## config.mk

```make
export PLATFORM = ihp-sg13g2
export DESIGN_NAME = adder_share_ctrl
export DESIGN_NICKNAME = d
export VERILOG_FILES = /design/src/rtl/adder_share_ctrl.sv
export SDC_FILE = /design/constraint.sdc
export NUM_CORES = 1
export LEC_CHECK = 0
export BUFFER_PORTS_ARGS = -buffer_cell sg13g2_buf_2
export CAP_MARGIN = 30
export CORE_MARGIN = 24
export CORE_UTILIZATION = 43
export CTS_CLUSTER_DIAMETER = 150
export DETAILED_ROUTE_END_ITERATION = 12
export PLACE_DENSITY = 0.86
export REMOVE_ABC_BUFFERS = 1
export SETUP_SLACK_MARGIN = 0.15
export SYNTH_ARGS = -nofsm -noshare
export SYNTH_HDL_FRONTEND = slang
export SYNTH_SLANG_ARGS = --single-unit
```

## constraint.sdc

```tcl
create_clock -name clk -period 1.51 [get_ports clk]
set_input_delay 0.453 -clock clk [delete_from_list [all_inputs] [get_ports clk]]
set_output_delay 0.453 -clock clk [all_outputs]
set_load 0.02 [all_outputs]
```

## src/rtl/adder_share_ctrl.sv

```systemverilog
// ---------------------------------------------------------------------------
// adder_share_ctrl
//   Time-shares one external 4-bit combinational adder between NREQ
//   requesters. A round-robin arbiter picks one pending requester. Its
//   operands are registered onto the adder inputs and held for LAT cycles.
//   The settled {co,sum} is then captured and offered as a valid/ready
//   response tagged with the requester index.
//
//   Parameters
//     NREQ  number of requesters (2..8)
//     LAT   adder settling time in clk cycles (>=1)
//
//   Ports
//     clk, rst_n           clock, asynchronous active-low reset
//     req                  per-requester pending flag (level)
//     a_in, b_in, ci_in    per-requester operands, nibble i at [4i+3:4i]
//     gnt                  one-hot, combinational, one-cycle: operands taken
//     add_a/add_b/add_ci   registered operands to the shared adder
//     add_sum/add_co       result from the shared adder
//     rsp_valid/rsp_ready  response handshake
//     rsp_id               index of the requester owning the response
//     rsp_sum/rsp_co       registered result
//     busy                 an operation is in flight (HOLD or RESP)
// ---------------------------------------------------------------------------
module adder_share_ctrl #(
  parameter int unsigned NREQ = 4,
  parameter int unsigned LAT  = 3
) (
  input  logic                     clk,
  input  logic                     rst_n,
  input  logic [NREQ-1:0]          req,
  input  logic [4*NREQ-1:0]        a_in,
  input  logic [4*NREQ-1:0]        b_in,
  input  logic [NREQ-1:0]          ci_in,
  output logic [NREQ-1:0]          gnt,
  output logic [3:0]               add_a,
  output logic [3:0]               add_b,
  output logic                     add_ci,
  input  logic [3:0]               add_sum,
  input  logic                     add_co,
  output logic                     rsp_valid,
  input  logic                     rsp_ready,
  output logic [$clog2(NREQ)-1:0]  rsp_id,
  output logic [3:0]               rsp_sum,
  output logic                     rsp_co,
  output logic                     busy
);

  localparam int unsigned IDW  = $clog2(NREQ);
  localparam int unsigned CNTW = (LAT > 1) ? $clog2(LAT) : 1;

  localparam logic [1:0] ST_IDLE = 2'd0;
  localparam logic [1:0] ST_HOLD = 2'd1;
  localparam logic [1:0] ST_RESP = 2'd2;

  logic [1:0]      state_q,   state_d;
  logic [IDW-1:0]  ptr_q,     ptr_d;
  logic [CNTW-1:0] cnt_q,     cnt_d;
  logic [3:0]      add_a_q,   add_a_d;
  logic [3:0]      add_b_q,   add_b_d;
  logic            add_ci_q,  add_ci_d;
  logic [IDW-1:0]  rsp_id_q,  rsp_id_d;
  logic [3:0]      rsp_sum_q, rsp_sum_d;
  logic            rsp_co_q,  rsp_co_d;

  logic [NREQ-1:0] gnt_c;
  logic            any_req;
  logic [IDW-1:0]  win;
  logic [IDW:0]    cand;
  logic [3:0]      win_a;
  logic [3:0]      win_b;
  logic            win_ci;

  // Round-robin pick: first set req scanning upward from ptr+1, wrapping at NREQ.
  // ptr+k never exceeds 2*NREQ-1, so one conditional subtract is the modulo.
  always_comb begin
    any_req = 1'b0;
    win     = '0;
    cand    = '0;
    for (int unsigned k = 1; k <= NREQ; k++) begin
      cand = {1'b0, ptr_q} + (IDW+1)'(k);
      if (cand >= (IDW+1)'(NREQ)) begin
        cand = cand - (IDW+1)'(NREQ);
      end
      if (!any_req && req[IDW'(cand)]) begin
        any_req = 1'b1;
        win     = IDW'(cand);
      end
    end
  end

  // Operand mux for the winning requester.
  always_comb begin
    win_a  = '0;
    win_b  = '0;
    win_ci = 1'b0;
    for (int unsigned i = 0; i < NREQ; i++) begin
      if (win == IDW'(i)) begin
        win_a  = a_in[4*i +: 4];
        win_b  = b_in[4*i +: 4];
        win_ci = ci_in[i];
      end
    end
  end

  // Next-state and grant logic.
  always_comb begin
    state_d   = state_q;
    ptr_d     = ptr_q;
    cnt_d     = cnt_q;
    add_a_d   = add_a_q;
    add_b_d   = add_b_q;
    add_ci_d  = add_ci_q;
    rsp_id_d  = rsp_id_q;
    rsp_sum_d = rsp_sum_q;
    rsp_co_d  = rsp_co_q;
    gnt_c     = '0;

    unique case (state_q)
      ST_IDLE: begin
        if (any_req) begin
          gnt_c    = NREQ'(1) << win;
          add_a_d  = win_a;
          add_b_d  = win_b;
          add_ci_d = win_ci;
          rsp_id_d = win;
          ptr_d    = win;
          cnt_d    = CNTW'(LAT - 1);
          state_d  = ST_HOLD;
        end
      end
      ST_HOLD: begin
        // Operands stay frozen; sample only once the full settling time has elapsed.
        if (cnt_q == '0) begin
          rsp_sum_d = add_sum;
          rsp_co_d  = add_co;
          state_d   = ST_RESP;
        end else begin
          cnt_d = cnt_q - CNTW'(1);
        end
      end
      ST_RESP: begin
        if (rsp_ready) begin
          state_d = ST_IDLE;
        end
      end
      default: begin
        state_d = ST_IDLE;
      end
    endcase
  end

  // State and datapath registers.
  always_ff @(posedge clk or negedge rst_n) begin
    if (!rst_n) begin
      state_q   <= ST_IDLE;
      ptr_q     <= IDW'(NREQ - 1);
      cnt_q     <= '0;
      add_a_q   <= '0;
      add_b_q   <= '0;
      add_ci_q  <= 1'b0;
      rsp_id_q  <= '0;
      rsp_sum_q <= '0;
      rsp_co_q  <= 1'b0;
    end else begin
      state_q   <= state_d;
      ptr_q     <= ptr_d;
      cnt_q     <= cnt_d;
      add_a_q   <= add_a_d;
      add_b_q   <= add_b_d;
      add_ci_q  <= add_ci_d;
      rsp_id_q  <= rsp_id_d;
      rsp_sum_q <= rsp_sum_d;
      rsp_co_q  <= rsp_co_d;
    end
  end

  // gnt is combinational; mask it while reset is held so no grant is claimed.
  assign gnt       = rst_n ? gnt_c : '0;
  assign add_a     = add_a_q;
  assign add_b     = add_b_q;
  assign add_ci    = add_ci_q;
  assign rsp_id    = rsp_id_q;
  assign rsp_sum   = rsp_sum_q;
  assign rsp_co    = rsp_co_q;
  assign rsp_valid = (state_q == ST_RESP);
  assign busy      = (state_q != ST_IDLE);

endmodule

```

=== After elaboration in Yosys (flattened, before gate mapping) ===
Cells that the tools add are included.
Widths: inputs -> output; s select.

* Add/sub/neg operators: 9
* $mul: 0
* Div/mod/pow operators: 0
* Order comparisons: 8
* Equal/unequal tests: 9
* Shifts and indexed selects: 1
* Muxes and demuxes: 42
* Bitwise operators: 0
* Reduce and logical (&&, ||, !) cells: 15

{| class="wikitable"
|+ Operators with widths
! cell !! count
|-
| $mux 4 || 11
|-
| $mux 2 || 13
|-
| $ge 3x3->1 const B || 4
|-
| $lt 2x3->1 const B || 4
|-
| $mux 1 || 12
|-
| $sub 2x1->2 const B || 5
|-
| $bmux 1 s2 || 4
|-
| $add 2x2->3 const B || 2
|-
| $eq 2x2->1 const B || 3
|-
| $logic_not 2->1 || 3
|-
| $ne 2x2->1 const B || 3
|-
| $pmux 2 s3 || 1
|-
| $reduce_and 3->1 || 2
|-
| $eq 2x1->1 const B || 2
|-
| $pmux 2 s2 || 1
|-
| $reduce_and 2->1 || 2
|-
| $reduce_bool 2->1 || 2
|-
| $shl 1x2->4 const A || 1
|-
| $add 2x1->3 const B || 1
|-
| $add 2x3->3 const B || 1
|-
| $logic_and 1x1->1 || 3
|-
| $logic_not 1->1 || 3
|-
| $ne 2x1->1 const B || 1
|}

* Register bits after elaboration: 22
* Latch bits: 0
* RAM bits: 0
* Memory bits (read-only): 0
* Input bits: 48
* Output and inout bits: 22
* Word-level logic and storage cells: 93
* Memories: 0

=== Logic depth before layout (Yosys ltp) ===
Gate-level depths: netlist of the first run.

* Depth after elaboration: 20
* Mapped depth: 7
* Depth with buffers taken out: 5

=== Worst setup path before layout of the first run ===
No wires, ideal clock.

* Path type: input-to-output
* Start: input req[1]
* End: output gnt[2]
* Arrival: 1153 ps
* Slack: -96 ps
* Stages on the path: 5
* Path buffers: 1
* Cell sequence: and2_1 > o21ai_1 > nand3_1 > buf_2 > nor3_1

* Longest elaborated chain between the ends: 16

{| class="wikitable"
|+ RTL lines
! element !! line !! RTL
|-
| start, declared || 31 || <nowiki>input logic [NREQ-1:0] req,</nowiki>
|-
| $bmux 1 s2 || 85 || <nowiki>if (!any_req && req[IDW'(cand)]) begin</nowiki>
|-
| $mux 1 (not written as such) || 85 ||
|-
| $mux 1 || 85 ||
|-
| $logic_not 1->1 || 85 ||
|-
| $logic_and 1x1->1 || 85 ||
|-
| $mux 1 || 85 ||
|-
| $logic_not 1->1 || 85 ||
|-
| $logic_and 1x1->1 || 85 ||
|-
| $mux 1 || 85 ||
|-
| $logic_not 1->1 || 85 ||
|-
| $logic_and 1x1->1 || 85 ||
|-
| $mux 2 || 85 ||
|-
| $shl 1x2->4 || 122 || <nowiki>gnt_c = NREQ'(1) << win;</nowiki>
|-
| $mux 4 * || 121 || <nowiki>if (any_req) begin</nowiki>
|-
| $mux 4 * || 119 || <nowiki>unique case (state_q)</nowiki>
|-
| $mux 4 * || 179 || <nowiki>assign gnt = rst_n ? gnt_c : '0;</nowiki>
|-
| end, declared || 35 || <nowiki>output logic [NREQ-1:0] gnt,</nowiki>
|}

Mark *: on every way between the ends. The rest lies on a longest branch, timed or not. The select of a mux whose other input is x is not followed.

=== Worst setup path after layout of the first run ===
Ends and elaborated chain as after synthesis.

==> results of run 1 <==
## power breakdown
group	total (W)	switching, W	internal (W)
combinational	0.00136	0.000738	0.000618
sequential	0.00131	0.000111	0.00120
clock	0.000249	0.000123	0.000126
total	0.00291	0.000972	0.00194
## kinds of logic (layout without fill, tap and decap cells)
| family | after synthesis | after routing |
|---|---|---|
| AO/OA/AOI/OAI | 37 | 37 |
| buffers and inverters | 11 | 117 |
| flip-flops | 22 | 22 |
| multiplexers | 5 | 5 |
| AND/OR/NAND/NOR | 62 | 62 |
## cell type report
class | instances | share of cell area [%]
timing repair buffer | 108 | 32.8
sequential | 22 | 32.0
multi-input combinational | 104 | 32.4
clock inverter | 2 | 0.323
clock buffer | 5 | 2.16
inverter | 2 | 0.323
## registers in the layout, indices dropped and copies added, names as in the netlist
register / flops
cnt_q: 2
add_b: 4
add_a: 4
rsp_co: 1
add_ci: 1
rsp_id: 2
state_q: 2
ptr_q: 2
rsp_sum: 4
## routing by layer
| metal | GRT usage [%] | vias to the layer above | routed length [um] |
|---|---|---|---|
| Metal1 | - | 724 | - |
| Metal3 | 10.3 | 53 | 3150 |
| Metal4 | 0.780 | 4 | 466 |
| Metal5 | 0 | - | 3 |
| Metal2 | 16.5 | 661 | 3500 |
## cells in the final DEF (no fill, tap or decap), types with 2 or more instances in the layout
cell type / count
a221oi_1: 9
buf_8: 4
or2_1: 2
nor3_2: 2
buf_4: 6
nor2b_1: 2
nand3_1: 4
o21ai_1: 6
buf_1: 27
a21o_1: 2
a22oi_1: 18
and2_1: 20
mux2_1: 5
nand2_1: 6
and2_2: 2
nor2_2: 4
nor2_1: 12
inv_1: 4
buf_16: 3
nand2b_1: 5
dfrbpq_1: 22
buf_2: 73
## critical path: stages
cell,delay (ns)
buf_16,0.06
buf_1,0.06
o21ai_1,0.17
nand3_1,0.15
buf_4,0.12
nor3_2,0.11
buf_2,0.13
## synth_stat cells (2+ instances only)
master | number | area, um2
a21o_1 | 2 | 25.4
a21oi_1 | 2 | 18.1
a221oi_1 | 9 | 131
a22oi_1 | 18 | 195
and2_1 | 22 | 200
buf_2 | 2 | 18.1
buf_4 | 4 | 58.1
dfrbpq_1 | 22 | 1080
inv_1 | 2 | 10.9
mux2_1 | 5 | 90.7
nand2_1 | 6 | 43.5
nand2b_1 | 5 | 45.4
nand3_1 | 4 | 36.3
nor2_1 | 15 | 109
nor2b_1 | 2 | 18.1
nor3_1 | 2 | 18.1
o21ai_1 | 6 | 54.4
or2_1 | 2 | 18.1
## per-stage QoR
step           power (W)  instances
2_1_floorplan    0.00195        128
3_3_place_gp     0.00242        223
3_5_place_dp     0.00246        223
4_1_cts          0.00282        239
5_1_grt          0.00311        243
6_report         0.00291        243
## what timing repair did
action	4_1_cts	5_1_grt
gates resized for setup	14	13
setup buffers	9	4
endpoints found under the setup margin	11	15
pin swaps	17	12
## worst min path at each step
stage	startpoint	end	slack [ns]	depth (start not counted)
3_3_place_gp	rsp_id[0]	rsp_id[0]	0.29	2
4_1_cts	rsp_id[0]	rsp_id[0]	0.31	2
5_1_grt	ptr_q[0]	ptr_q[0]	0.34	2
6_report	add_a[3]	add_a[3]	0.32	2
2_1_floorplan	ptr_q[0]	ptr_q[0]	0.27	2
3_5_place_dp	add_a[0]	add_a[0]	0.30	2
==> flow_summary.yaml, run 1 <==
critical_path:
  rr_endpoint: "add_b[2]"
  crit_end: "gnt[2]"
  path_max_fanout: 4
  reg2reg_slack_ns: -0.05
  r2r-start: "ptr_q[0]"
  crit_arrival_ns: 1.26
  path_class: "in -> out"
  critPathLaunch: "req[1]"
  cp-start-kind: "input pin"
  required_ns: 1.06
  r2r_cells: 15
  crit_path_end_kind: "primary output"
grt:
  track_usage_pct: 6.70
  antenna_found_initial: 0
  grt_max_degree: 9
  grt_pass1_wl_um: 10500
  grt.overflow.total: 0
  first_global_vias: 1506
yosys:
  seq_area_frac_synth_pct: 46.9
  syn-cell-area_um2: 2300
  syn_inst: 137
  synth_simple_gate_area_share_pct: 23.5
  ys.flop_type: "dfrbpq_1"
  synth_cell_types: 25
  synth_comb_area_leader: "simple AND/OR/NAND/NOR gates"
  synth_seq_cells: 22
  synth-xor-area-share_pct: 0
  synthMuxAreaShare_pct: 3.95
  syn_avg_cell_area_um2: 16.8
  synth_compound_area_share_pct: 18.5
  ys_warn_count: 1
floorplan:
  die_y_um: 121
  row_count: 18
  io-pin-count: 70
  start_util_pct: 46.3
  fp.dieW_um: 121
  die_area_um2: 14700
  placeableCoreArea_um2: 4960
  taps: 0
layout:
  nNetsFinal: 291
  register_area_um2: 1080
  utilization_pct: 67.8
  area.growth.synth_to_final_pct: 46.5
  antenna_cells: 0
  drive_gt1_share_pct: 39.5
  multi_input_area_um2: 1090
  fin_area_um2: 3370
  n_fill_cell: 242
sta:
  relSlewSlack_pct: 91.3
  finalWorstSetupSlack_ns: -0.205
  fanout_violations: 0
  worst_pin_slew_ns: 0.219
  setup_tns_ns: -2.32
  fin_skew_ns: 0.00334
  rsz0062_at_grt: "true"
  fin_crit_sh_pct: 114
  min_period_ns: 1.71
  final_max_slew_viol_count: 0
  finalHoldViolations: 0
  clock.fmax_ghz: 0.583
  worst_hold_slack_ns: 0.317
  setup_viol: 15
clock_network:
  hold_buffers: 0
  numCtsBuffers: 5
  htreeDepth: 2
  clock_latency_ns: 0.19
  cts.reportedPaths.clkPinSlew_ns: 0.04
  cts-root-buf: "buf_4"
  cts.path.max_buffers: 2
  cts.sinks: 22
  cts_tree: "done"
flow_run:
  max_cap_viol_count: 0
min_path:
  min_path_type: "reg -> reg"
detailed_routing:
  drt_drc_violations_left: 0
  detail_route.first_pass.iterations: 4
  drt.antenna.violating_nets: 0
  wl_per_cell_um: 29.3
  routed_wl_um: 7120
  routed_via_density: 5.93
  vias: 1442
  drt_iter0_markers: 158
pwr:
  power_density_nw_per_um2: 866
  ir_worst_vdd_uv: 3390
  total_leakage_power_nw: 128
placed_design:
  gp_congestion: 0.555
  placed_area_um2: 2960
  dp_hpwl_um: 5160
  portBuffers: 69
  dp_slack_ns: -0.140
status:
  outcome: "finished, violations left"
  violations: "negative setup slack"
No activity file was read; power rests on OpenSTA's default activity.
==> inputs of run 2 (changes only) <==
--- a/config.mk
+++ b/config.mk
@@ -11,7 +11,7 @@
 export CORE_UTILIZATION = 43
 export CTS_CLUSTER_DIAMETER = 150
 export DETAILED_ROUTE_END_ITERATION = 12
-export PLACE_DENSITY = 0.86
+export PLACE_DENSITY = 0.75
 export REMOVE_ABC_BUFFERS = 1
 export SETUP_SLACK_MARGIN = 0.15
 export SYNTH_ARGS = -nofsm -noshare
==> flow_summary.yaml, run 2 (synthesized netlist as in run 1, its figures left out) <==
clock_network:
  cts.path.max_buffers: 2
  cts.sinks: 22
  htreeDepth: 2
  hold_buffers: 0
  numCtsBuffers: 5
  cts-root-buf: "buf_4"
  cts_tree: "done"
  clock_latency_ns: 0.19
  cts.reportedPaths.clkPinSlew_ns: 0.05
floorplan:
  taps: 0
  row_count: 18
  fp.dieW_um: 121
  io-pin-count: 70
  start_util_pct: 46.3
  placeableCoreArea_um2: 4960
  die_area_um2: 14700
  die_y_um: 121
grt:
  track_usage_pct: 6.17
  grt.overflow.total: 0
  grt_pass1_wl_um: 9550
  first_global_vias: 1449
  grt_max_degree: 9
  antenna_found_initial: 0
detailed_routing:
  drt_iter0_markers: 79
  routed_wl_um: 6580
  drt.antenna.violating_nets: 0
  detail_route.first_pass.iterations: 4
  wl_per_cell_um: 27.4
  routed_via_density: 5.70
  vias: 1369
  drt_drc_violations_left: 0
sta:
  fin_skew_ns: 0.00429
  fin_crit_sh_pct: 109
  setup_viol: 13
  clock.fmax_ghz: 0.608
  setup_tns_ns: -1.04
  min_period_ns: 1.64
  rsz0062_at_grt: "true"
  relSlewSlack_pct: 90.6
  worst_hold_slack_ns: 0.312
  finalHoldViolations: 0
  worst_pin_slew_ns: 0.236
  final_max_slew_viol_count: 0
  fanout_violations: 0
  finalWorstSetupSlack_ns: -0.135
critical_path:
  path_cells: "buf_16 > and2_1 > o21ai_1 > and2_1 > and2_2 > and3_1 > buf_8"
  required_ns: 1.06
  crit_slowest_cell: "o21ai_1"
  reg2reg_slack_ns: 0.04
  path_class: "in -> out"
  cp-start-kind: "input pin"
  crit_top_cell: "and2_1"
  crit_path_end_kind: "primary output"
  slowest_delay_ns: 0.13
  r2r_cells: 12
  path_max_fanout: 4
  crit_arrival_ns: 1.19
placed_design:
  portBuffers: 69
  gp_congestion: 0.546
  dp_slack_ns: -0.144
  dp_cells: 223
  dp_hpwl_um: 5180
  placed_area_um2: 2960
layout:
  final_cell_mix: "buf_2, buf_1, dfrbpq_1"
  layout_commonest_cell: "buf_2"
  multi_input_area_um2: 1080
  register_area_um2: 1080
  drive_gt1_share_pct: 37.1
  antenna_cells: 0
  n_fill_cell: 242
  area.growth.synth_to_final_pct: 47.6
  nNetsFinal: 288
  fin_area_um2: 3390
  final_cell_count_no_fill: 240
min_path:
  hold_depth: 2
  min_path_type: "reg -> reg"
pwr:
  ir_worst_vdd_uv: 9400
  power_density_nw_per_um2: 862
  total_leakage_power_nw: 128
status:
  violations: "negative setup slack"
  outcome: "finished, violations left"
flow_run:
  max_cap_viol_count: 0
run 2: cell types whose count changed in the layout (fill, tap and decap cells not counted), sizes merged:
cell  previous run  this run
buf            113       110
run 2: worst paths after layout:
kind | startpoint | endpoint
max in group asynchronous | rst_n | state_q[1]
min in group asynchronous | rst_n | cnt_q[1]
worst min-delay path | rsp_id[0] | rsp_id[0]
worst max register to register | ptr_q[0] | add_b[0]
worst max-delay path | req[1] | gnt[0]
worst min register to register | rsp_id[0] | rsp_id[0]
run 2: repair_timing:
| item | CTS | global route |
|---|---|---|
| setup buffers | 5 | 5 |
| cloned | 0 | 0 |
| pin swaps | 11 | 30 |
| setup endpoints to repair | 11 | 14 |
| gates resized for setup | 25 | 4 |
run 2: final cells by class:
class	count	area share (%)
Timing Repair Buffer	105	33.7
Sequential cell	22	31.8
Multi-Input combinational cell	104	31.7
Clock buffer	5	2.14
Clock inverter	2	0.321
Inverter	2	0.321
run 2: stage by stage:
step | util (%) | total power, W
detailed placement | 59.6 | 0.00246
CTS | 66.8 | 0.00288
finish | 68.3 | 0.00292
global route | 68.3 | 0.00311
floorplan | - | 0.00195
global placement | 59.6 | 0.00242
run 2: layer usage:
metal | vias up | wire length [um] | global-route usage [%]
Metal3 | 39 | 3180 | 10.4
Metal1 | 718 | - | -
Metal2 | 612 | 3210 | 14.6
Metal4 | 0 | 189 | 0.227
Metal5 | - | 0 | 0
run 2: worst max-delay path: cells and delay by family:
| family | cells | cell delay [ns] |
|---|---|---|
| AND/OR/NAND/NOR | 4 | 0.46 |
| buffers and inverters | 2 | 0.14 |
| AO/OA/AOI/OAI | 1 | 0.13 |
run 2: power by group:
group          internal (W)  switching, W
combinational      0.000657      0.000703
clock              0.000126      0.000133
sequential          0.00120      0.000107
